This run uses the ASAP7 PDK with modified .lib files. The gates' delay, capacitance and power values were changed, so the results differ from those of the original ASAP7. The other PDK files (.lef, .gds, wire RC) are unchanged.

===== config.mk =====
export PLATFORM = asap7
export DESIGN_NAME = m_tx_frame_arb
export DESIGN_NICKNAME = d
export VERILOG_FILES = /design/src/rtl/m_tx_frame_arb.sv
export SDC_FILE = /design/constraint.sdc
export NUM_CORES = 1
export LEC_CHECK = 0
export BUFFER_PORTS_ARGS = -buffer_cell BUFx2_ASAP7_75t_R
export CORE_ASPECT_RATIO = 1.75
export CORE_MARGIN = 1
export CORE_UTILIZATION = 50
export CORNER = WC
export CTS_CLUSTER_SIZE = 14
export DETAILED_ROUTE_END_ITERATION = 10
export PLACE_DENSITY_LB_ADDON = 0.08
export SLEW_MARGIN = 20
export SYNTH_ARGS = -nofsm -noshare
export SYNTH_HDL_FRONTEND = slang
export SYNTH_SLANG_ARGS = --single-unit
export WC_NLDM_LIB_FILES = /design/modified/asap7sc7p5t_AO_RVT_SS_nldm_211120.lib /design/modified/asap7sc7p5t_INVBUF_RVT_SS_nldm_220122.lib /design/modified/asap7sc7p5t_OA_RVT_SS_nldm_211120.lib /design/modified/asap7sc7p5t_SIMPLE_RVT_SS_nldm_211120.lib /design/modified/asap7sc7p5t_SEQ_RVT_SS_nldm_220123.lib

===== constraint.sdc =====
# times in ps, capacitances in fF
create_clock -name i_clk -period 2710 [get_ports i_clk]
set_input_delay 542 -clock i_clk [delete_from_list [all_inputs] [get_ports i_clk]]
set_output_delay 542 -clock i_clk [all_outputs]
set_load 0.5 [all_outputs]

===== src/rtl/m_tx_frame_arb.sv =====
// Transmit arbiter for the UART command link. It round-robins two requesters and streams
// a 9-byte response frame (header, len, cmd, four param bytes, checksum, tail) to UART TX.
module m_tx_frame_arb #(
  parameter logic [7:0] HEADER = 8'h40,
  parameter logic [7:0] TAIL   = 8'hBC
) (
  input  logic        i_clk,
  input  logic        i_rst,
  input  logic [1:0]  i_req,
  input  logic [7:0]  i_cmd0,
  input  logic [7:0]  i_cmd1,
  input  logic [31:0] i_para0,
  input  logic [31:0] i_para1,
  output logic [1:0]  o_gnt,
  output logic        o_tx_valid,
  output logic [7:0]  o_tx_data,
  input  logic        i_tx_ready,
  output logic        o_busy,
  output logic        o_done,
  output logic [15:0] o_frame_cnt
);

  localparam logic [7:0] LEN      = 8'h05;
  localparam logic [3:0] LAST_IDX = 4'd8;

  typedef enum logic {
    S_IDLE = 1'b0,
    S_SEND = 1'b1
  } state_t;

  // Two's-complement checksum so that LEN..P0 plus CHK sums to zero modulo 256.
  function automatic logic [7:0] frame_chk(input logic [7:0] cmd, input logic [31:0] para);
    logic [7:0] sum;
    sum = LEN + cmd + para[31:24] + para[23:16] + para[15:8] + para[7:0];
    return (~sum) + 8'd1;
  endfunction

  function automatic logic [7:0] frame_byte(input logic [3:0]  idx,
                                            input logic [7:0]  cmd,
                                            input logic [31:0] para);
    logic [7:0] b;
    case (idx)
      4'd0:    b = HEADER;
      4'd1:    b = LEN;
      4'd2:    b = cmd;
      4'd3:    b = para[31:24];
      4'd4:    b = para[23:16];
      4'd5:    b = para[15:8];
      4'd6:    b = para[7:0];
      4'd7:    b = frame_chk(cmd, para);
      4'd8:    b = TAIL;
      default: b = 8'h00;
    endcase
    return b;
  endfunction

  state_t      state_q, state_d;
  logic [3:0]  idx_q, idx_d;
  logic        last_q, last_d;
  logic [7:0]  cmd_q, cmd_d;
  logic [31:0] para_q, para_d;
  logic [1:0]  gnt_q, gnt_d;
  logic        tx_valid_q, tx_valid_d;
  logic [7:0]  tx_data_q, tx_data_d;
  logic        busy_q, busy_d;
  logic        done_q, done_d;
  logic [15:0] frame_cnt_q, frame_cnt_d;
  logic        win_s;
  logic        accept_s;

  assign accept_s = tx_valid_q & i_tx_ready;

  // A lone request wins outright; a tie goes to the requester not served last.
  always_comb begin
    win_s = 1'b0;
    if (i_req == 2'b10) begin
      win_s = 1'b1;
    end else if (i_req == 2'b11) begin
      win_s = ~last_q;
    end else begin
      win_s = 1'b0;
    end
  end

  // Frame sequencing: grant and capture in IDLE, then advance one byte per accepted handshake.
  always_comb begin
    state_d     = state_q;
    idx_d       = idx_q;
    last_d      = last_q;
    cmd_d       = cmd_q;
    para_d      = para_q;
    gnt_d       = 2'b00;
    tx_valid_d  = tx_valid_q;
    tx_data_d   = tx_data_q;
    busy_d      = busy_q;
    done_d      = 1'b0;
    frame_cnt_d = frame_cnt_q;
    case (state_q)
      S_IDLE: begin
        if (i_req != 2'b00) begin
          state_d    = S_SEND;
          idx_d      = 4'd0;
          last_d     = win_s;
          cmd_d      = win_s ? i_cmd1 : i_cmd0;
          para_d     = win_s ? i_para1 : i_para0;
          gnt_d      = win_s ? 2'b10 : 2'b01;
          tx_valid_d = 1'b1;
          tx_data_d  = HEADER;
          busy_d     = 1'b1;
        end else begin
          state_d = S_IDLE;
        end
      end
      S_SEND: begin
        if (accept_s && (idx_q == LAST_IDX)) begin
          state_d     = S_IDLE;
          idx_d       = 4'd0;
          tx_valid_d  = 1'b0;
          tx_data_d   = 8'h00;
          busy_d      = 1'b0;
          done_d      = 1'b1;
          frame_cnt_d = frame_cnt_q + 16'd1;
        end else if (accept_s) begin
          idx_d     = idx_q + 4'd1;
          tx_data_d = frame_byte(idx_q + 4'd1, cmd_q, para_q);
        end else begin
          state_d = S_SEND;
        end
      end
      default: begin
        state_d    = S_IDLE;
        idx_d      = 4'd0;
        tx_valid_d = 1'b0;
        tx_data_d  = 8'h00;
        busy_d     = 1'b0;
      end
    endcase
  end

  // State and output registers; reset drops any frame in flight immediately.
  always_ff @(posedge i_clk or posedge i_rst) begin
    if (i_rst) begin
      state_q     <= S_IDLE;
      idx_q       <= 4'd0;
      last_q      <= 1'b1;
      cmd_q       <= 8'h00;
      para_q      <= 32'h0000_0000;
      gnt_q       <= 2'b00;
      tx_valid_q  <= 1'b0;
      tx_data_q   <= 8'h00;
      busy_q      <= 1'b0;
      done_q      <= 1'b0;
      frame_cnt_q <= 16'h0000;
    end else begin
      state_q     <= state_d;
      idx_q       <= idx_d;
      last_q      <= last_d;
      cmd_q       <= cmd_d;
      para_q      <= para_d;
      gnt_q       <= gnt_d;
      tx_valid_q  <= tx_valid_d;
      tx_data_q   <= tx_data_d;
      busy_q      <= busy_d;
      done_q      <= done_d;
      frame_cnt_q <= frame_cnt_d;
    end
  end

  assign o_gnt       = gnt_q;
  assign o_tx_valid  = tx_valid_q;
  assign o_tx_data   = tx_data_q;
  assign o_busy      = busy_q;
  assign o_done      = done_q;
  assign o_frame_cnt = frame_cnt_q;

endmodule


===== asap7_excerpts/config.mk =====
# Some lines of asap7/config.mk
# The design's config.mk overrides what is set with ?=.
export DONT_USE_CELLS          = *x1p*_ASAP7* *xp*_ASAP7*
export DONT_USE_CELLS          += SDF* ICG*
export PLACE_DENSITY ?= 0.60
export MIN_ROUTING_LAYER       ?= M2
export MIN_CLK_ROUTING_LAYER   ?= M4
export MAX_ROUTING_LAYER       ?= M7

===== asap7_excerpts/tech.lef =====
# Some lines of asap7/lef/asap7_tech_1x_201209.lef
LAYER M2
  TYPE ROUTING ;
  DIRECTION HORIZONTAL ;
  WIDTH 0.018 ;
  PITCH 0.045 0.036 ;
END M2
LAYER M3
  TYPE ROUTING ;
  DIRECTION VERTICAL ;
  PITCH 0.036 ;
  WIDTH 0.018 ;
END M3
LAYER M4
  TYPE ROUTING ;
  DIRECTION HORIZONTAL ;
  PITCH 0.048 ;
  WIDTH 0.024 ;
END M4
LAYER M5
  TYPE ROUTING ;
  DIRECTION VERTICAL ;
  PITCH 0.048 ;
  WIDTH 0.024 ;
END M5
LAYER M6
  TYPE ROUTING ;
  DIRECTION HORIZONTAL ;
  PITCH 0.064 ;
  WIDTH 0.032 ;
END M6
LAYER M7
  TYPE ROUTING ;
  DIRECTION VERTICAL ;
  PITCH 0.064 ;
  WIDTH 0.032 ;
  TYPE ROUTING ;
  DIRECTION VERTICAL ;
END M7
# Some lines of asap7/lef/asap7sc7p5t_28_R_1x_220121a.lef
SITE asap7sc7p5t
  CLASS CORE ;
  SIZE 0.054 BY 0.270 ;
END asap7sc7p5t

===== asap7_excerpts/setRC.tcl =====
# Some lines of asap7/setRC.tcl
# kohm/um and fF/um, for estimates until the routed wires are extracted.
set_layer_rc -layer M2 -resistance 4.62311E-02 -capacitance 1.84542E-01
set_layer_rc -layer M3 -resistance 3.63251E-02 -capacitance 1.53955E-01
set_layer_rc -layer M4 -resistance 2.03083E-02 -capacitance 1.89434E-01
set_layer_rc -layer M5 -resistance 1.93005E-02 -capacitance 1.71593E-01
set_layer_rc -layer M6 -resistance 1.18619E-02 -capacitance 1.76146E-01
set_layer_rc -layer M7 -resistance 1.25311E-02 -capacitance 1.47030E-01
set_wire_rc -signal -resistance 3.23151E-02 -capacitance 1.73323E-01
set_wire_rc -clock -resistance 5.13971E-02 -capacitance 1.44549E-01

===== asap7_excerpts/modified/cells.lib =====
/* modified .lib (not the original values) */
/* An excerpt, not the whole library; the values are the modified ones that the flow read. Cells:
   for some kinds of gate, the type with the most instances after synthesis of the first run. Some
   cells of the worst setup path after layout of the first run are included. Some of that path's
   arcs have their delay table, with only the index points near the path's slews and loads. Where
   several tables fit an arc's edges, the slowest sets its delay; tables that set no delay on this
   path are left out. The other tables are samples, cut to their first index points. All files have
   the units and conditions of the first. Everything else is left out. */
/* /design/modified/asap7sc7p5t_AO_RVT_SS_nldm_211120.lib (modified) */
library (asap7sc7p5t_AO_RVT_SS_nldm_211120) {
  delay_model : table_lookup;
  capacitive_load_unit (1,ff);
  leakage_power_unit : "1pW";
  time_unit : "1ps";
  voltage_unit : "1V";
  nom_voltage : 0.63;
  lu_table_template (delay_template_7x7_x1) {
    variable_1 : input_net_transition;
    variable_2 : total_output_net_capacitance;
  }
  cell (AO211x2_ASAP7_75t_R) {
    area : 0.23328;
    pin (Y) {
      direction : output;
      function : "(A1 * A2) + (B) + (C)";
      max_capacitance : 92.16;
      timing () {
        related_pin : "B";
        timing_sense : positive_unate;
        timing_type : combinational;
        when : "(A1 * !A2 * !C)";
        cell_rise (delay_template_7x7_x1) {
          index_1 ("40, 80");
          index_2 ("1.44, 2.88");
          values ( \
            "74.9725, 84.5249", \
            "96.6953, 106.542" \
          );
        }
      }
    }
    pin (A1) {
      direction : input;
      capacitance : 1.01225;
    }
    pin (A2) {
      direction : input;
      capacitance : 0.952774;
    }
    pin (B) {
      direction : input;
      capacitance : 0.921602;
    }
    pin (C) {
      direction : input;
      capacitance : 0.969275;
    }
  }
  cell (AOI21x1_ASAP7_75t_R) {
    area : 0.11664;
    leakage_power () {
      value : 1157.61;
    }
    pin (Y) {
      direction : output;
      function : "(!A1 * !B) + (!A2 * !B)";
      max_capacitance : 23.04;
    }
    pin (A1) {
      direction : input;
      capacitance : 1.23534;
    }
    pin (A2) {
      direction : input;
      capacitance : 1.06242;
    }
    pin (B) {
      direction : input;
      capacitance : 1.27962;
    }
  }
}
/* /design/modified/asap7sc7p5t_INVBUF_RVT_SS_nldm_220122.lib (modified) */
library (asap7sc7p5t_INVBUF_RVT_SS_nldm_211120) {
  lu_table_template (delay_template_7x7_x1) {
    variable_1 : input_net_transition;
    variable_2 : total_output_net_capacitance;
  }
  power_lut_template (power_template_7x7_x1) {
    variable_1 : input_transition_time;
    variable_2 : total_output_net_capacitance;
  }
  cell (BUFx2_ASAP7_75t_R) {
    area : 0.0729;
    leakage_power () {
      value : 810.937;
    }
    pin (Y) {
      direction : output;
      function : "A";
      max_capacitance : 92.16;
      timing () {
        related_pin : "A";
        timing_sense : positive_unate;
        timing_type : combinational;
        cell_rise (delay_template_7x7_x1) {
          index_1 ("5, 10");
          index_2 ("1.44, 2.88, 5.76");
          values ( \
            "31.7292, 38.6162, 51.175", \
            "34.1955, 41.1133, 53.5428" \
          );
        }
      }
    }
    pin (A) {
      direction : input;
      capacitance : 0.521695;
    }
  }
  cell (INVx1_ASAP7_75t_R) {
    area : 0.04374;
    leakage_power () {
      value : 558.655;
    }
    pin (Y) {
      direction : output;
      function : "!A";
      max_capacitance : 46.08;
      timing () {
        related_pin : "A";
        timing_sense : negative_unate;
        timing_type : combinational;
        cell_rise (delay_template_7x7_x1) {
          index_1 ("40, 80, 160, 320");
          index_2 ("0.72, 1.44, 2.88");
          values ( \
            "23.9996, 31.9232, 43.9179", \
            "31.8086, 42.8418, 59.4096", \
            "41.6621, 56.9546, 80.1044", \
            "54.1705, 75.212, 106.632" \
          );
        }
      }
      internal_power () {
        related_pin : "A";
        rise_power (power_template_7x7_x1) {
          index_1 ("5, 10");
          index_2 ("0.72, 1.44");
          values ( \
            "0.0584858, 0.0593887", \
            "0.0568139, 0.0581009" \
          );
        }
      }
    }
    pin (A) {
      direction : input;
      capacitance : 0.578766;
    }
  }
}
/* /design/modified/asap7sc7p5t_OA_RVT_SS_nldm_211120.lib (modified) */
library (asap7sc7p5t_OA_RVT_SS_nldm_211120) {
  lu_table_template (delay_template_7x7_x1) {
    variable_1 : input_net_transition;
    variable_2 : total_output_net_capacitance;
  }
  cell (OA211x2_ASAP7_75t_R) {
    area : 0.11664;
    leakage_power () {
      value : 920.335;
    }
    pin (Y) {
      direction : output;
      function : "(A1 * B * C) + (A2 * B * C)";
      max_capacitance : 92.16;
      timing () {
        related_pin : "A1";
        timing_sense : positive_unate;
        timing_type : combinational;
        cell_rise (delay_template_7x7_x1) {
          index_1 ("5, 10");
          index_2 ("1.44, 2.88");
          values ( \
            "54.1025, 63.4325", \
            "56.0866, 65.3938" \
          );
        }
      }
    }
    pin (A1) {
      direction : input;
      capacitance : 0.416317;
    }
    pin (A2) {
      direction : input;
      capacitance : 0.442891;
    }
    pin (B) {
      direction : input;
      capacitance : 0.335747;
    }
    pin (C) {
      direction : input;
      capacitance : 0.345144;
    }
  }
}
/* /design/modified/asap7sc7p5t_SIMPLE_RVT_SS_nldm_211120.lib (modified) */
library (asap7sc7p5t_SIMPLE_RVT_SS_nldm_211120) {
  lu_table_template (delay_template_7x7_x1) {
    variable_1 : input_net_transition;
    variable_2 : total_output_net_capacitance;
  }
  power_lut_template (power_template_7x7_x1) {
    variable_1 : input_transition_time;
    variable_2 : total_output_net_capacitance;
  }
  cell (AND2x2_ASAP7_75t_R) {
    area : 0.08748;
    leakage_power () {
      value : 1309.91;
    }
    pin (Y) {
      direction : output;
      function : "(A * B)";
      max_capacitance : 92.16;
      timing () {
        related_pin : "A";
        timing_sense : positive_unate;
        timing_type : combinational;
        cell_rise (delay_template_7x7_x1) {
          index_1 ("80, 160");
          index_2 ("1.44, 2.88");
          values ( \
            "61.7942, 69.857", \
            "76.526, 84.9569" \
          );
        }
      }
    }
    pin (A) {
      direction : input;
      capacitance : 0.53252;
    }
    pin (B) {
      direction : input;
      capacitance : 0.583562;
    }
  }
  cell (FAx1_ASAP7_75t_R) {
    area : 0.20412;
    leakage_power () {
      value : 1753.18;
    }
    pin (CON) {
      direction : output;
      function : "(!A * !B) + (!A * !CI) + (!B * !CI)";
      max_capacitance : 46.08;
    }
    pin (SN) {
      direction : output;
      function : "(A * B * !CI) + (A * !B * CI) + (!A * B * CI) + (!A * !B * !CI)";
      max_capacitance : 46.08;
      timing () {
        related_pin : "A";
        timing_sense : non_unate;
        timing_type : combinational;
        cell_fall (delay_template_7x7_x1) {
          index_1 ("40, 80");
          index_2 ("1.44, 2.88, 5.76");
          values ( \
            "110.018, 163.853, 271.213", \
            "121.912, 176.2, 283.985" \
          );
        }
      }
    }
    pin (A) {
      direction : input;
      capacitance : 2.08496;
    }
    pin (B) {
      direction : input;
      capacitance : 2.28131;
    }
    pin (CI) {
      direction : input;
      capacitance : 1.73116;
    }
  }
  cell (NAND2x1_ASAP7_75t_R) {
    area : 0.08748;
    leakage_power () {
      value : 652.736;
    }
    pin (Y) {
      direction : output;
      function : "(!A) + (!B)";
      max_capacitance : 46.08;
      timing () {
        related_pin : "A";
        timing_sense : negative_unate;
        timing_type : combinational;
        cell_rise (delay_template_7x7_x1) {
          index_1 ("40, 80, 160, 320");
          index_2 ("0.72, 1.44");
          values ( \
            "30.0225, 36.1226", \
            "40.5363, 48.8621", \
            "55.0678, 66.4906", \
            "75.3538, 90.7671" \
          );
        }
      }
    }
    pin (A) {
      direction : input;
      capacitance : 1.07288;
    }
    pin (B) {
      direction : input;
      capacitance : 1.07236;
    }
  }
  cell (NOR2x1_ASAP7_75t_R) {
    area : 0.08748;
    leakage_power () {
      value : 1122.6;
    }
    pin (Y) {
      direction : output;
      function : "(!A * !B)";
      max_capacitance : 46.08;
      timing () {
        related_pin : "A";
        timing_sense : negative_unate;
        timing_type : combinational;
        cell_rise (delay_template_7x7_x1) {
          index_1 ("5, 10, 20");
          index_2 ("0.72, 1.44, 2.88");
          values ( \
            "13.3869, 17.851, 26.6818", \
            "14.9537, 19.4509, 28.318", \
            "17.6661, 22.1969, 31.1179" \
          );
        }
      }
    }
    pin (A) {
      direction : input;
      capacitance : 1.12825;
    }
    pin (B) {
      direction : input;
      capacitance : 1.14678;
    }
  }
  cell (OR3x1_ASAP7_75t_R) {
    area : 0.08748;
    leakage_power () {
      value : 961.392;
    }
    pin (Y) {
      direction : output;
      function : "(A) + (B) + (C)";
      max_capacitance : 46.08;
    }
    pin (A) {
      direction : input;
      capacitance : 0.620572;
    }
    pin (B) {
      direction : input;
      capacitance : 0.57732;
    }
    pin (C) {
      direction : input;
      capacitance : 0.577909;
    }
  }
  cell (OR4x1_ASAP7_75t_R) {
    area : 0.10206;
    pin (Y) {
      direction : output;
      function : "(A) + (B) + (C) + (D)";
      max_capacitance : 46.08;
      timing () {
        related_pin : "C";
        timing_sense : positive_unate;
        timing_type : combinational;
        cell_rise (delay_template_7x7_x1) {
          index_1 ("40, 80");
          index_2 ("2.88, 5.76, 11.52");
          values ( \
            "62.8413, 87.7672, 137.35", \
            "74.3248, 99.4013, 149.001" \
          );
        }
      }
    }
    pin (A) {
      direction : input;
      capacitance : 0.626006;
    }
    pin (B) {
      direction : input;
      capacitance : 0.576164;
    }
    pin (C) {
      direction : input;
      capacitance : 0.571614;
    }
    pin (D) {
      direction : input;
      capacitance : 0.593189;
    }
  }
  cell (TIEHIx1_ASAP7_75t_R) {
    area : 0.04374;
    leakage_power () {
      value : 0.58683;
    }
    pin (H) {
      direction : output;
      function : "1";
    }
  }
  cell (XNOR2x2_ASAP7_75t_R) {
    area : 0.16038;
    leakage_power () {
      value : 1377.58;
    }
    pin (Y) {
      direction : output;
      function : "(A * B) + (!A * !B)";
      max_capacitance : 92.16;
      timing () {
        related_pin : "B";
        timing_sense : negative_unate;
        timing_type : combinational;
        when : "!A";
        cell_fall (delay_template_7x7_x1) {
          index_1 ("20, 40");
          index_2 ("1.44, 2.88");
          values ( \
            "60.9871, 67.089", \
            "66.8883, 73.0001" \
          );
        }
      }
      internal_power () {
        related_pin : "B";
        when : "!A";
        rise_power (power_template_7x7_x1) {
          index_1 ("5, 10");
          index_2 ("1.44, 2.88, 5.76");
          values ( \
            "0.250498, 0.254072, 0.257531", \
            "0.248206, 0.251704, 0.255177" \
          );
        }
      }
    }
    pin (A) {
      direction : input;
      capacitance : 1.13676;
    }
    pin (B) {
      direction : input;
      capacitance : 1.08208;
    }
  }
}
/* /design/modified/asap7sc7p5t_SEQ_RVT_SS_nldm_220123.lib (modified) */
library (asap7sc7p5t_SEQ_RVT_SS_nldm_220123) {
  lu_table_template (delay_template_7x7) {
    variable_1 : input_net_transition;
    variable_2 : total_output_net_capacitance;
  }
  power_lut_template (passive_power_template_7x1) {
    variable_1 : input_transition_time;
  }
  cell (DFFASRHQNx1_ASAP7_75t_R) {
    area : 0.37908;
    leakage_power () {
      value : 2162.37;
    }
    pin (QN) {
      direction : output;
      function : "IQN";
      max_capacitance : 46.08;
      timing () {
        related_pin : "CLK";
        timing_sense : non_unate;
        timing_type : rising_edge;
        cell_fall (delay_template_7x7) {
          index_1 ("40, 80, 160");
          index_2 ("2.88, 5.76");
          values ( \
            "103.549, 121.821", \
            "113.386, 131.677", \
            "127.323, 145.617" \
          );
        }
      }
    }
    pin (CLK) {
      direction : input;
      capacitance : 0.529458;
      internal_power () {
        when : "(!D * !RESETN * !SETN * !QN)";
        rise_power (passive_power_template_7x1) {
          index_1 ("5, 10");
          values ( \
            "0.123115, 0.122204" \
          );
        }
      }
    }
    pin (D) {
      direction : input;
      capacitance : 0.643929;
    }
    pin (RESETN) {
      direction : input;
      capacitance : 0.858911;
    }
    pin (SETN) {
      direction : input;
      capacitance : 1.25222;
    }
    ff (IQN,IQNN) {
      clear : "!SETN";
      clocked_on : "CLK";
      next_state : "!D";
      preset : "!RESETN";
    }
  }
}

# results with the modified .lib
# Use of the excerpt's cells after synthesis of the first run
[synth_cell_usage]
columns = ["cell", "count", "total_area_um2"]
rows = [
  ["INVx1", 109, 4.768],
  ["DFFASRHQNx1", 74, 28.052],
  ["NAND2x1", 42, 3.674],
  ["XNOR2x2", 32, 5.132],
  ["OA211x2", 32, 3.732],
  ["AOI21x1", 28, 3.266],
  ["FAx1", 20, 4.082],
  ["BUFx2", 20, 1.458],
  ["OR3x1", 13, 1.137],
  ["NOR2x1", 12, 1.050],
  ["AND2x2", 8, 0.700],
  ["OR4x1", 7, 0.714],
  ["AO211x2", 1, 0.233],
  ["TIEHIx1", 1, 0.044],
  ["other types (20)", 110, 13.968],
  ["total", 509, 72.011],
]

# Slew, load and delay along the final worst setup path of the first run
# Loads are pin plus wire capacitance. Wire resistance can move a delay away from a plain table lookup.
[layout_launch]
path_kind = "reg-to-reg"
launch_clock_arrival_ps = 127.6
[layout_path_arcs]
columns = ["cell", "arc", "edges", "input_wire_delay_ps", "input_slew_ps", "load_cap_fF", "arc_delay_ps"]
rows = [
  ["DFFASRHQNx1", "CLK->QN", "rise->fall", 0.0, 54.2, 4.65, 118.1],
  ["FAx1", "B->SN", "fall->fall", 0.2, 71.5, 2.11, 145.7],
  ["FAx1", "CI->CON", "fall->rise", 0.3, 130.2, 0.69, 70.2],
  ["FAx1", "CON->SN", "rise->fall", 0.0, 100.4, 0.77, 43.4],
  ["INVx1", "A->Y", "fall->rise", 0.1, 77.1, 1.89, 47.1],
  ["FAx1", "CI->SN", "rise->fall", 0.1, 57.6, 3.29, 183.7],
  ["INVx1", "A->Y", "fall->rise", 0.2, 194.3, 2.85, 85.1],
  ["AND2x2", "A->Y", "rise->rise", 0.2, 107.5, 2.14, 70.8],
  ["FAx1", "A->SN", "rise->fall", 0.1, 41.2, 2.41, 146.2],
  ["NAND2x1", "A->Y", "fall->rise", 0.2, 147.8, 1.37, 62.7],
  ["OR4x1", "C->Y", "rise->rise", 0.1, 68.1, 3.21, 73.6],
  ["AO211x2", "B->Y", "rise->rise", 0.4, 72.6, 1.29, 91.6],
  ["XNOR2x2", "B->Y", "rise->fall", 0.2, 34.3, 1.24, 64.3],
  ["XNOR2x2", "A->Y", "fall->rise", 0.1, 19.1, 0.71, 48.5],
  ["AO21x1", "A2->Y", "rise->rise", 0.1, 16.0, 0.75, 47.0],
]
[layout_path_end]
arrival_ps = 1427.9
required_ps = 2813.2
slack_ps = 1385.3

# results with the modified .lib
==> summary by stage, run 1 <==
Clock tree
The number of gates resized after CTS was 0. The clock tree from TritonCTS is done. The number of clock buffers inserted by TritonCTS is 9. For the worst-skew pair, the clock arrives at the later sink with an insertion delay of 130 ps. Counting along the longest clock path gives a buffer depth of 2. Buffers added to address setup during post-CTS repair amount to 0. The root buffer cell is BUFx4_ASAP7_75t_R. The number of sinks driven by the clock tree is 74.

The H-tree was split into 3 levels. The clock-pin transition on the worst setup and hold timing paths is 58 ps. The quantity of hold-fixing buffers added after cts is 0.

Setup path
The type of destination of the critical path is a flip-flop. Traced cell by cell, the critical path runs through FAx1 -> FAx1 -> INVx1 -> FAx1 -> INVx1 -> AND2x2 -> FAx1 -> NAND2x1 -> OR4x1 -> AO211x2 -> XNOR2x2 -> XNOR2x2 -> AO21x1. Data on the critical path arrives at its endpoint at 1428 ps.

The worst setup path startpoint is para_q[18]$_DFFE_PP0P_. The cell at the slowest stage of the critical path is FAx1_ASAP7_75t_R. The category of the worst setup path launch point is a flip-flop.

Among cell families on the critical path, the largest total delay comes from adder cells. The setup slack of the worst register-to-register path is 1385 ps. The library cell appearing most often on the critical path is FAx1_ASAP7_75t_R. The critical path in this run is classified as flip-flop to flip-flop. The startpoint of the worst-slack reg-to-reg timing path is para_q[18]$_DFFE_PP0P_. The timing endpoint of the critical path is o_tx_data[7]$_DFFE_PP0P_. The count of cell instances traversed by the critical path is 13. Together, buffers and inverters on the worst path number 2. The endpoint identified for the worst register-to-register timing path is o_tx_data[7]$_DFFE_PP0P_. The largest stage delay on the critical path is between 150 and 200 ps. The maximum fanout along the worst path is 4. The data required time at the worst endpoint is 2813 ps.

The depth of the worst register-to-register path is 13.

Placement
At the end of routability-driven placement, the weighted congestion stood at 0.591. The HPWL reported at the end of detailed placement is 1.28 mm. Buffers placed on the I/O ports in this run total roughly 110.

Floorplan
The number of top-level pins is 114. The core area is 141 sq um. From left edge to right edge, the die measures approximately 11 um. The floorplan die height is approximately 18 um. The floorplan has 58 rows. The die footprint is 198 sq um. Once the floorplan was initialized, standard cells occupied 51.0% of the core.

Logic synthesis
Counting distinct cell types in the post-synthesis netlist gives 34. The total standard cell area after synthesis is 72.0 sq um. The proportion of synthesized chip area in sequential cells is 39.0%.

For this run, the number of Yosys warnings is 1. The mean post-synth cell area is 0.141 sq um. The async set-or-reset flop fraction in the synthesized netlist is 100%. Counting every instance in the synthesized netlist gives about 510. The count of state elements after synthesis is 74.

Among all flip-flop cells after synthesis, the most frequent one is DFFASRHQNx1_ASAP7_75t_R.

Layout
The area growth from synthesis to layout is 22.5%. The count of nets after finishing is between 700 and 800. The top cell types in the final layout, fill and taps aside, are BUFx2_ASAP7_75t_R (118), INVx1_ASAP7_75t_R (108), DFFASRHQNx1_ASAP7_75t_R (74), TIEHIx1_ASAP7_75t_R (74), NAND2x1_ASAP7_75t_R (42). Summing all multi-input logic gate instances after layout gives 37.3 sq um. The most frequent standard cell in the layout excluding fill and tap cells is BUFx2_ASAP7_75t_R. The post-route netlist has 40.1% of its cells at a drive strength greater than 1. The area taken by flip-flops and latches is 28.1 sq um. The final-layout fill cell count is 811. The number of antenna repair diodes is 0.

STA
The count of endpoints failing setup in the final report is 0. Based on the critical path, the design can be clocked at up to 755 MHz. The worst clock skew is a little over 10 ps.

The total count of max-transition violations in the final report is 0. At the pin with the least slew margin, the transition time is around 250 ps. The setup TNS is 0 ps. The worst slew margin relative to its limit is 22.9%. The share of the cycle needed by the critical path after routing is 48.9%. The final critical path time including I/O delays and setup is 1325 ps. Setup repair after global routing left no endpoint under its margin. The hold violation count in the final report came to 0.

Detailed routing
In the routed layout, each cell is associated on average with a via count of 6.32. After detailed routing, the M4 layer carries 123 um of wire. Detailed routing placed a total of 874 um of wire on M3. After detailed routing, the average wire length per cell comes to roughly 1.9 um. The total via count after detailed routing is approximately 5,100. For this block, the initial DRC count from the detailed router was 118. The number of nets with antenna violations after routing is 0.

In the final routing, the length of wire on M2 measures approximately 460 um. In the routed design, unresolved DRC markers number 0. For this run, the detailed router's first-pass iteration total came to 4. For this block, the routed nets add up to 1.54 mm of wire.

Hold path
The class of the tightest hold or removal check is flip-flop to flip-flop. The depth of the worst hold-timing path is 1.

Global routing
The aggregate global routing overflow is 0. The maximum number of pins on one net before global-route repair is 59. The combined global-route utilization of all metal layers is 9.73%. The number of global-route vias before repair is between 5,000 and 6,000. The wire length of the first global-routing pass is 2.46 mm.

Run
Across the run, the number of max-cap violations was 0.

Status
The flow ran to the end, and the final reports show no timing, DRC or antenna violations.
## worst min path at each step
stage / start / end / slack, ps
global placement: o_tx_data[4]$_DFFE_PP0P_ / o_tx_data[4]$_DFFE_PP0P_ / 83
global route: o_tx_data[4]$_DFFE_PP0P_ / o_tx_data[4]$_DFFE_PP0P_ / 85
detailed placement: o_tx_data[4]$_DFFE_PP0P_ / o_tx_data[4]$_DFFE_PP0P_ / 84
CTS: o_tx_data[4]$_DFFE_PP0P_ / o_tx_data[4]$_DFFE_PP0P_ / 82
floorplan: o_tx_data[2]$_DFFE_PP0P_ / o_tx_data[2]$_DFFE_PP0P_ / 80
finish: o_tx_data[4]$_DFFE_PP0P_ / o_tx_data[4]$_DFFE_PP0P_ / 81
## area by class of cell
| type | count | share of cell area [%] |
|---|---|---|
| clock inverters | 7 | 1.32 |
| tie cells | 74 | 3.67 |
| repair buffers | 123 | 10.6 |
| well taps | 116 | 3.83 |
| inverters | 109 | 5.44 |
| flip-flops and latches | 74 | 31.8 |
| clock buffers | 9 | 1.04 |
| multi-input cells | 302 | 42.3 |
## state kept, by name, indices dropped and copies added (netlist names)
name	count
cmd_q	8
o_done	1
state_q	1
o_gnt	2
last_q	1
o_frame_cnt	16
idx_q	4
o_busy	1
para_q	32
o_tx_data	8
## cells in the mapped netlist, types with 4 or more instances
cell	instances	area [sq um]
AND2x2_ASAP7_75t_R	8	0.700
AO21x1_ASAP7_75t_R	20	1.75
AO222x2_ASAP7_75t_R	12	2.10
AOI21x1_ASAP7_75t_R	28	3.27
BUFx2_ASAP7_75t_R	20	1.46
DFFASRHQNx1_ASAP7_75t_R	74	28.1
FAx1_ASAP7_75t_R	20	4.08
INVx1_ASAP7_75t_R	109	4.77
MAJx2_ASAP7_75t_R	4	0.525
NAND2x1_ASAP7_75t_R	42	3.67
NOR2x1_ASAP7_75t_R	12	1.05
OA211x2_ASAP7_75t_R	32	3.73
OA21x2_ASAP7_75t_R	21	2.14
OA222x2_ASAP7_75t_R	6	1.05
OA22x2_ASAP7_75t_R	4	0.583
OAI22x1_ASAP7_75t_R	7	1.02
OR2x2_ASAP7_75t_R	6	0.525
OR3x1_ASAP7_75t_R	13	1.14
OR4x1_ASAP7_75t_R	7	0.714
OR5x1_ASAP7_75t_R	4	0.467
XNOR2x2_ASAP7_75t_R	32	5.13
XOR2x2_ASAP7_75t_R	10	1.60
## layer usage
layer / vias to the layer above / share of wire [%] / global-route usage (%)
M7: - / 0 / 0
M6: 0 / 0 / 0
M5: 0 / 5.6 / 3.73
M4: 86 / 8.0 / 2.99
M3: 272 / 57 / 22.4
M2: 2846 / 30 / 18.0
M1: 1940 / - / -
## cells by family after synthesis
kind of cell | Yosys count | synth area share, %
AO/OA/AOI/OAI | 139 | 23.8
buffers and inverters | 132 | 9.17
AND/OR/NAND/NOR | 96 | 12.0
flip-flops | 74 | 39.0
XOR/XNOR | 43 | 9.60
adder cells (fa/ha/maj) | 24 | 6.40
other | 1 | 0.0607
## metrics by stage
| stage | setup WS [ps] | cell area (sq um) | hold WS [ps] | util (%) | cells |
|---|---|---|---|---|---|
| 2_1_floorplan | 1479 | 75.2 | 80.4 | - | 582 |
| 3_3_place_gp | 1407 | 85.4 | 83.2 | 60.5 | 792 |
| 3_5_place_dp | 1399 | 85.7 | 83.6 | 60.7 | 796 |
| 4_1_cts | 1391 | 87.8 | 82.5 | 62.2 | 812 |
| 5_1_grt | 1343 | 88.2 | 85.1 | 62.5 | 814 |
| 6_report | 1385 | 88.2 | 81.4 | 62.5 | 814 |
Power of run 1 is not shown: default switching activity piles up to over one toggle a cycle in this logic, so the estimate is an artifact.
==> run 2: changes to the inputs <==
--- a/config.mk
+++ b/config.mk
@@ -5,6 +5,7 @@
 export SDC_FILE = /design/constraint.sdc
 export NUM_CORES = 1
 export LEC_CHECK = 0
+export ABC_AREA = 1
 export BUFFER_PORTS_ARGS = -buffer_cell BUFx2_ASAP7_75t_R
 export CORE_ASPECT_RATIO = 1.75
 export CORE_MARGIN = 1
==> constraint.sdc (replaced) <==
# times in ps, capacitances in fF
create_clock -name i_clk -period 1295 [get_ports i_clk]
set_input_delay 259 -clock i_clk [delete_from_list [all_inputs] [get_ports i_clk]]
set_output_delay 259 -clock i_clk [all_outputs]
set_load 0.5 [all_outputs]
# results with the modified .lib
==> summary by stage, run 2 <==
Logic synthesis
The mean post-synth cell area is 0.131 sq um (was 0.141 sq um). The total standard cell area after synthesis came to 74.0 sq um (was 72.0 sq um). The most instantiated library cell after synthesis is INVx1_ASAP7_75t_R (unchanged). The proportion of netlist area held by the largest area contributor was 37.9% (was 39.0%). The count of state elements after synthesis came to 74 (unchanged).

The proportion of synthesized chip area in sequential cells was 37.9% (was 39.0%). The number of instances in the synthesized netlist is 565 (was 509). The count of different cell masters after synthesis is 39 (was 34).

Ranking of synthesized cells by instance count: INVx1_ASAP7_75t_R (115), DFFASRHQNx1_ASAP7_75t_R (74), AO21x1_ASAP7_75t_R (67), NOR2x1_ASAP7_75t_R (62), OA21x2_ASAP7_75t_R (36) (was INVx1_ASAP7_75t_R (109), DFFASRHQNx1_ASAP7_75t_R (74), NAND2x1_ASAP7_75t_R (42), OA211x2_ASAP7_75t_R (32), XNOR2x2_ASAP7_75t_R (32)). The largest area contributor in the netlist was DFFASRHQNx1_ASAP7_75t_R (unchanged). The most frequently used flop master after synthesis is DFFASRHQNx1_ASAP7_75t_R (unchanged). The Yosys warning count is 1 (unchanged). The async set-or-reset flop fraction in the synthesized netlist came to 100% (unchanged). Leading post-synthesis cells by cell area: DFFASRHQNx1_ASAP7_75t_R (38%), AO21x1_ASAP7_75t_R (7.9%), NOR2x1_ASAP7_75t_R (7.3%) (was DFFASRHQNx1_ASAP7_75t_R (39%), XNOR2x2_ASAP7_75t_R (7.1%), INVx1_ASAP7_75t_R (6.6%)).

STA
The worst slack on hold paths came to 86.2 ps (was 81.4 ps). The setup TNS is 0 ps (unchanged). The highest attainable clock frequency was 907 MHz (was 755 MHz). The share of the cycle needed by the critical path after routing is 85.2% (was 48.9%). The measured slew at the worst slew-check pin was 234 ps (was 247 ps). The worst slew margin relative to its limit came to 26.8% (was 22.9%). The minimum setup slack in the final design was 192 ps (was 1385 ps). The count of endpoints failing setup in the final report was 0 (unchanged). The hold violation count in the final report is 0 (unchanged). The worst clock skew is 11.1 ps (was 10.2 ps). Setup repair after global routing missed its margin: false (unchanged). The total count of max-transition violations in the final report is 0 (unchanged).

The final critical path time including I/O delays and setup is 1103 ps (was 1325 ps).

Setup path
The reg-to-reg critical path endpoint is o_tx_data[7]$_DFFE_PP0P_ (unchanged). The type of destination of the critical path is a flip-flop (unchanged). The cell type group with the largest total delay on the critical path is adder cells (unchanged). The data required time at the worst endpoint was 1392 ps (was 2813 ps). The largest stage delay on the critical path is 139 ps (was 184 ps). The category of the worst setup path launch point is a flip-flop (unchanged). The depth of the worst register-to-register path is 15 (was 13).

The maximum fanout along the worst path was 4 (unchanged). The number of buffers and inverters on the critical path is 5 (was 2). The startpoint of the worst-slack reg-to-reg timing path was para_q[3]$_DFFE_PP0P_ (was para_q[18]$_DFFE_PP0P_). The startpoint-to-endpoint class of the critical path was flip-flop to flip-flop (unchanged). The cell at the slowest stage of the critical path is FAx1_ASAP7_75t_R (unchanged). The library cell appearing most often on the critical path is INVx1_ASAP7_75t_R (was FAx1_ASAP7_75t_R). The setup slack of the worst register-to-register path is 192 ps (was 1385 ps). The data arrival time of the critical path is 1200 ps (was 1428 ps). Cell-by-cell listing of the critical path: INVx1 -> FAx1 -> INVx1 -> FAx1 -> INVx1 -> FAx1 -> INVx1 -> FAx1 -> INVx1 -> NOR3x2 -> NAND3x1 -> OAI21x1 -> NOR2x1 -> NOR2x1 -> OAI21x1 (was FAx1 -> FAx1 -> INVx1 -> FAx1 -> INVx1 -> AND2x2 -> FAx1 -> NAND2x1 -> OR4x1 -> AO211x2 -> XNOR2x2 -> XNOR2x2 -> AO21x1).

Clock tree
The number of clock buffers inserted by TritonCTS is 9 (unchanged). The number of sinks driven by the clock tree is 74 (unchanged). The quantity of hold-fixing buffers added after cts is 0 (unchanged). The worst-skew pair later-pin latency is 130 ps (about the same). The maximum buffer depth of the clock tree was 2 (unchanged). The clock-pin transition on the worst setup and hold timing paths is 57 ps (was 58 ps). The deepest level of the CTS H-tree came to 3 (unchanged). The total of cells resized after clock tree synthesis is 0 (unchanged). The post-CTS setup buffer count was 0 (unchanged). The clock tree from TritonCTS is done (unchanged). The root buffer cell is BUFx4_ASAP7_75t_R (unchanged).

Layout
The synthesis-to-layout area growth is 21.0% (was 22.5%). The utilization after layout was 61.5% (was 62.5%). The most frequent standard cell in the layout excluding fill and tap cells was BUFx2_ASAP7_75t_R (unchanged). Most frequent cells in the layout: BUFx2_ASAP7_75t_R (117), INVx1_ASAP7_75t_R (113), DFFASRHQNx1_ASAP7_75t_R (74), TIEHIx1_ASAP7_75t_R (74), AO21x1_ASAP7_75t_R (65) (was BUFx2_ASAP7_75t_R (118), INVx1_ASAP7_75t_R (108), DFFASRHQNx1_ASAP7_75t_R (74), TIEHIx1_ASAP7_75t_R (74), NAND2x1_ASAP7_75t_R (42)). The count of nets after finishing is 851 (was 798). The register containing the most flip-flops in the final layout is para_q (unchanged).

The flip-flop count of the largest register after layout is 32 (unchanged). The number of antenna repair diodes is 0 (unchanged). The fraction of layout cells with a size suffix above 1 is 31.0% (was 40.1%).

Floorplan
The floorplan die height is 18.1 um (was 17.9 um). The starting utilization of the core area was 50.9% (was 51.0%). The die footprint came to 202 sq um (was 198 sq um). The site row count was 59 (was 58). The number of top-level pins came to 114 (unchanged). The die extent in x came to 11.2 um (was 11.1 um). The core area is 145 sq um (was 141 sq um).

Detailed routing
The detailed-route wire length is 1.59 mm (was 1.54 mm). The wire length the detailed router placed on M2 is 491 um (was 455 um). The wire length on M3 was 832 um (was 874 um).

The total via count after detailed routing is 5,297 (was 5,144). The number of violations reported at the end of detailed-routing iteration 0 is 115 (was 118). The routed wirelength normalized by instance count is 1.83 um (was 1.89 um).

The number of nets with antenna violations after routing is 0 (unchanged). The detailed-routed wire length on M4 is 136 um (was 123 um). The detailed-route DRC error count is 0 (unchanged).

The detail-routed via count per cell is 6.10 (was 6.32). The count of TritonRoute iterations in the first routing pass is 4 (unchanged).

Global routing
The wire length of the first global-routing pass is 2.52 mm (was 2.46 mm). The aggregate global routing overflow is 0 (unchanged). The number of global-route vias before repair came to 5,334 (was 5,165). The maximum number of pins on one net before global-route repair came to 50 (was 59). The combined global-route utilization of all metal layers is 9.93% (was 9.73%).

Hold path
The depth of the worst hold-timing path was 1 (unchanged). The launch point of the worst hold path is o_tx_data[4]$_DFFE_PP0P_ (unchanged). The class of the tightest hold or removal check is flip-flop to flip-flop (unchanged). The destination of the worst hold path is o_tx_data[4]$_DFFE_PP0P_ (unchanged).

Placement
The count of buffers inserted at the top-level ports is 113 (unchanged). The worst slack at placement is 195 ps (was 1399 ps). The HPWL reported at the end of detailed placement is 1.33 mm (was 1.28 mm). The final weighted congestion of routability-driven global placement came to 0.640 (was 0.591).

Status
Status: completed (unchanged).

Run
The number of maximum-capacitance violations is 0 (unchanged).
[run 2: per-layer routing]
layer	up-vias	global-route usage, %
M7	-	0
M6	0	0
M5	2	5.29
M4	87	2.92
M3	291	21.6
M2	2877	18.7
M1	2040	-
[run 2: final cells by class]
class | instances | area, sq um
flip-flops and latches | 74 | 28.1
inverters | 122 | 5.50
tie cells | 74 | 3.24
well taps | 118 | 3.44
clock buffers | 10 | 1.02
clock inverters | 6 | 0.802
multi-input cells | 347 | 38.8
fillers | 838 | 55.9
repair buffers | 118 | 8.65
[run 2: through the flow]
| stage | cell area [sq um] | instances |
|---|---|---|
| finish | 89.5 | 869 |
| global route | 89.5 | 869 |
| CTS | 89.3 | 867 |
| detailed placement | 87.5 | 851 |
| global placement | 87.5 | 851 |
| floorplan | 77.1 | 638 |
[run 2: cell families (layout without fill, tap and decap cells)]
logic type                 Yosys count  in the layout  synth area share [%]
AOI/OAI and AO/OA                  146            146                  20.5
buffers and inverters              143            256                  9.60
and+or+nand+nor                    152            152                  20.0
other                                1             74                0.0591
adders and majority gates           20             20                  5.52
DFF                                 74             74                  37.9
xor gates and xnor gates            29             29                  6.31
[run 2: worst max path at each step]
stage	cells past startpoint	slack [ps]	endpoint	from
final	15	192	o_tx_data[7]$_DFFE_PP0P_	para_q[3]$_DFFE_PP0P_
after global routing	17	128	o_tx_data[7]$_DFFE_PP0P_	para_q[6]$_DFFE_PP0P_
after floorplan	17	266	o_tx_data[7]$_DFFE_PP0P_	para_q[6]$_DFFE_PP0P_
after global placement	17	209	o_tx_data[7]$_DFFE_PP0P_	para_q[6]$_DFFE_PP0P_
after detailed placement	17	195	o_tx_data[7]$_DFFE_PP0P_	para_q[6]$_DFFE_PP0P_
after CTS	17	188	o_tx_data[7]$_DFFE_PP0P_	para_q[6]$_DFFE_PP0P_
Power of run 2 is left out for the same reason.
==> run 3: changes to the inputs <==
--- a/config.mk
+++ b/config.mk
@@ -7,7 +7,7 @@
 export LEC_CHECK = 0
 export ABC_AREA = 1
 export BUFFER_PORTS_ARGS = -buffer_cell BUFx2_ASAP7_75t_R
-export CORE_ASPECT_RATIO = 1.75
+export CORE_ASPECT_RATIO = 0.7
 export CORE_MARGIN = 1
 export CORE_UTILIZATION = 50
 export CORNER = WC
==> constraint.sdc (replaced) <==
# times in ps, capacitances in fF
create_clock -name i_clk -period 1070 [get_ports i_clk]
set_input_delay 214 -clock i_clk [delete_from_list [all_inputs] [get_ports i_clk]]
set_output_delay 214 -clock i_clk [all_outputs]
set_load 0.5 [all_outputs]
# results with the modified .lib
==> summary by stage, run 3 (synthesis results as in run 2) <==
Floorplan
The starting utilization of the core area is 51.1% (was 50.9%). The site row count is 37 (was 59). The die footprint is 201 sq um (was 202 sq um). The number of top-level pins is 114 (unchanged). The core area is 145 sq um (about the same). The floorplan die height was 12.2 um (was 18.1 um). The die extent in x is 16.5 um (was 11.2 um).

STA
The worst slew margin relative to its limit is 31.1% (was 26.8%). The worst clock skew is 9.83 ps (was 11.1 ps). The highest attainable clock frequency is 973 MHz (was 907 MHz).

The share of the cycle needed by the critical path after routing is 96.1% (was 85.2%). The final critical path time including I/O delays and setup is 1028 ps (was 1103 ps). The total count of max-transition violations in the final report is 0 (unchanged). Setup repair after global routing missed its margin: true (was false). The minimum setup slack in the final design is 42.2 ps (was 192 ps). The measured slew at the worst slew-check pin is 220 ps (was 234 ps). The count of endpoints failing setup in the final report is 0 (unchanged). The hold violation count in the final report came to 0 (unchanged).

Setup path
The setup slack of the worst register-to-register path came to 42 ps (was 192 ps). The type of destination of the critical path was a flip-flop (unchanged). The maximum fanout along the worst path is 3 (was 4). The startpoint-to-endpoint class of the critical path was flip-flop to flip-flop (unchanged). The category of the worst setup path launch point is a flip-flop (unchanged). The data arrival time of the critical path came to 1125 ps (was 1200 ps). The depth of the worst register-to-register path is 18 (was 15). The startpoint of the worst-slack reg-to-reg timing path is para_q[14]$_DFFE_PP0P_ (was para_q[3]$_DFFE_PP0P_).

The reg-to-reg critical path endpoint is o_tx_data[7]$_DFFE_PP0P_ (unchanged). The data required time at the worst endpoint is 1168 ps (was 1392 ps).

Detailed routing
The detail-routed via count per cell is 6.44 (was 6.10). The number of nets with antenna violations after routing came to 0 (unchanged). The detailed-route wire length is 1.59 mm (about the same). The count of TritonRoute iterations in the first routing pass is 4 (unchanged). The number of violations reported at the end of detailed-routing iteration 0 is 175 (was 115). The detailed-route DRC error count is 0 (unchanged).

The total via count after detailed routing is 5,442 (was 5,297). The routed wirelength normalized by instance count came to 1.89 um (was 1.83 um).

Clock tree
The worst-skew pair later-pin latency is 132 ps (was 130 ps). The number of sinks driven by the clock tree is 74 (unchanged). The deepest level of the CTS H-tree is 3 (unchanged).

The root buffer cell is BUFx4_ASAP7_75t_R (unchanged). The maximum buffer depth of the clock tree is 2 (unchanged). The clock tree from TritonCTS is done (unchanged).

The number of clock buffers inserted by TritonCTS was 9 (unchanged). The clock-pin transition on the worst setup and hold timing paths is 58 ps (was 57 ps).

Hold path
The class of the tightest hold or removal check is flip-flop to flip-flop (unchanged). The depth of the worst hold-timing path was 1 (unchanged). The destination of the worst hold path is o_tx_data[4]$_DFFE_PP0P_ (unchanged).

The launch point of the worst hold path is o_tx_data[4]$_DFFE_PP0P_ (unchanged).

Layout
The fraction of layout cells with a size suffix above 1 is 33.7% (was 31.0%). The number of antenna repair diodes came to 0 (unchanged). The flip-flop count of the largest register after layout is 32 (unchanged).

The synthesis-to-layout area growth is 22.9% (was 21.0%). The count of nets after finishing is 871 (was 851). The final-layout fill cell count is 815 (was 838).

The most frequent standard cell in the layout excluding fill and tap cells was BUFx2_ASAP7_75t_R (unchanged). Most frequent cells in the layout: BUFx2_ASAP7_75t_R (126), INVx1_ASAP7_75t_R (108), DFFASRHQNx1_ASAP7_75t_R (74), TIEHIx1_ASAP7_75t_R (74), AO21x1_ASAP7_75t_R (65) (was BUFx2_ASAP7_75t_R (117), INVx1_ASAP7_75t_R (113), DFFASRHQNx1_ASAP7_75t_R (74), TIEHIx1_ASAP7_75t_R (74), AO21x1_ASAP7_75t_R (65)). The register containing the most flip-flops in the final layout is para_q (unchanged).

Global routing
The combined global-route utilization of all metal layers is 9.95% (was 9.93%). The wire length of the first global-routing pass was 2.58 mm (was 2.52 mm). The aggregate global routing overflow is 0 (unchanged). The number of global-route vias before repair was 5,217 (was 5,334). The maximum number of pins on one net before global-route repair came to 34 (was 50).

Placement
The worst slack at placement is -19.1 ps (was 195 ps). The HPWL reported at the end of detailed placement is 1.32 mm (was 1.33 mm). The final weighted congestion of routability-driven global placement is 0.609 (was 0.640). The count of buffers inserted at the top-level ports is 113 (unchanged).

Run
The number of maximum-capacitance violations is 0 (unchanged).

Status
Status: completed (unchanged).
==> run 3: changes by cell type in the layout (fill, tap and decap cells not counted), sizes merged <==
cell | before | now
BUF | 128 | 147
CKINVDC | 1 | 2
==> run 3: critical path, stage by stage (launching register included) <==
cell and delay, ps:
DFFASRHQNx1_ASAP7_75t_R 98, INVx2_ASAP7_75t_R 32, FAx1_ASAP7_75t_R 146, FAx1_ASAP7_75t_R 187, FAx1_ASAP7_75t_R 117, BUFx3_ASAP7_75t_R 69
NOR2x2_ASAP7_75t_R 21, INVx2_ASAP7_75t_R 16, AND2x4_ASAP7_75t_R 43, NAND2x1_ASAP7_75t_R 23, NOR2x1_ASAP7_75t_R 25, NOR2x1_ASAP7_75t_R 25
INVx1_ASAP7_75t_R 23, OAI21x1_ASAP7_75t_R 23, NAND2x1_ASAP7_75t_R 26, AND2x2_ASAP7_75t_R 50, NOR2x1_ASAP7_75t_R 21, NOR2x1_ASAP7_75t_R 20
OAI21x1_ASAP7_75t_R 27
==> run 3: through the flow <==
step                      hold WS (ps)  util (%)  area [sq um]  cells  setup TNS, ps
after CTS                         86.3      61.8          89.4    833              0
after detailed placement          87.4      60.2          87.1    815          -19.1
final                             86.6      62.9          90.9    845              0
after global routing              87.0      62.9          90.9    845          -13.2
after floorplan                   81.3         -          77.1    638              0
after global placement            85.7      59.9          86.6    813              0
==> run 3: metal layers <==
layer | vias up | track usage (%) | routed length [um]
M1 | 2083 | - | -
M7 | - | 0 | 0
M3 | 402 | 17.5 | 681
M4 | 64 | 4.43 | 227
M2 | 2893 | 24.8 | 632
M6 | 0 | 0 | 0
M5 | 0 | 2.50 | 54
==> run 3: cell type report <==
class / count / area [sq um] / area share [%]
multi-input cells: 347 / 39.0 / 42.9
clock inverters: 7 / 1.17 / 1.28
tie cells: 74 / 3.24 / 3.56
repair buffers: 138 / 10.8 / 11.9
well taps: 74 / 2.16 / 2.37
inverters: 122 / 5.57 / 6.13
clock buffers: 9 / 0.919 / 1.01
flip-flops and latches: 74 / 28.1 / 30.9
==> run 3: what timing repair did <==
action                                  CTS  global route
endpoints found under the hold margin     0             0
hold buffers                              0             0
gates resized for setup                   1             7
setup buffers                             2             7
endpoints found under the setup margin    3             5
pin swaps                                 4             7
cloned                                    0             0
==> run 3: worst max-delay path by stage <==
stage	start	to	slack, ps	cells past startpoint
after floorplan	para_q[6]$_DFFE_PP0P_	o_tx_data[7]$_DFFE_PP0P_	41	17
after global placement	para_q[14]$_DFFE_PP0P_	o_tx_data[7]$_DFFE_PP0P_	4	17
after detailed placement	para_q[14]$_DFFE_PP0P_	o_tx_data[7]$_DFFE_PP0P_	-19	17
after CTS	para_q[14]$_DFFE_PP0P_	o_tx_data[7]$_DFFE_PP0P_	15	18
after global routing	cmd_q[3]$_DFFE_PP0P_	o_tx_data[7]$_DFFE_PP0P_	-11	15
final	para_q[14]$_DFFE_PP0P_	o_tx_data[7]$_DFFE_PP0P_	42	18
Power of run 3 is left out for the same reason.
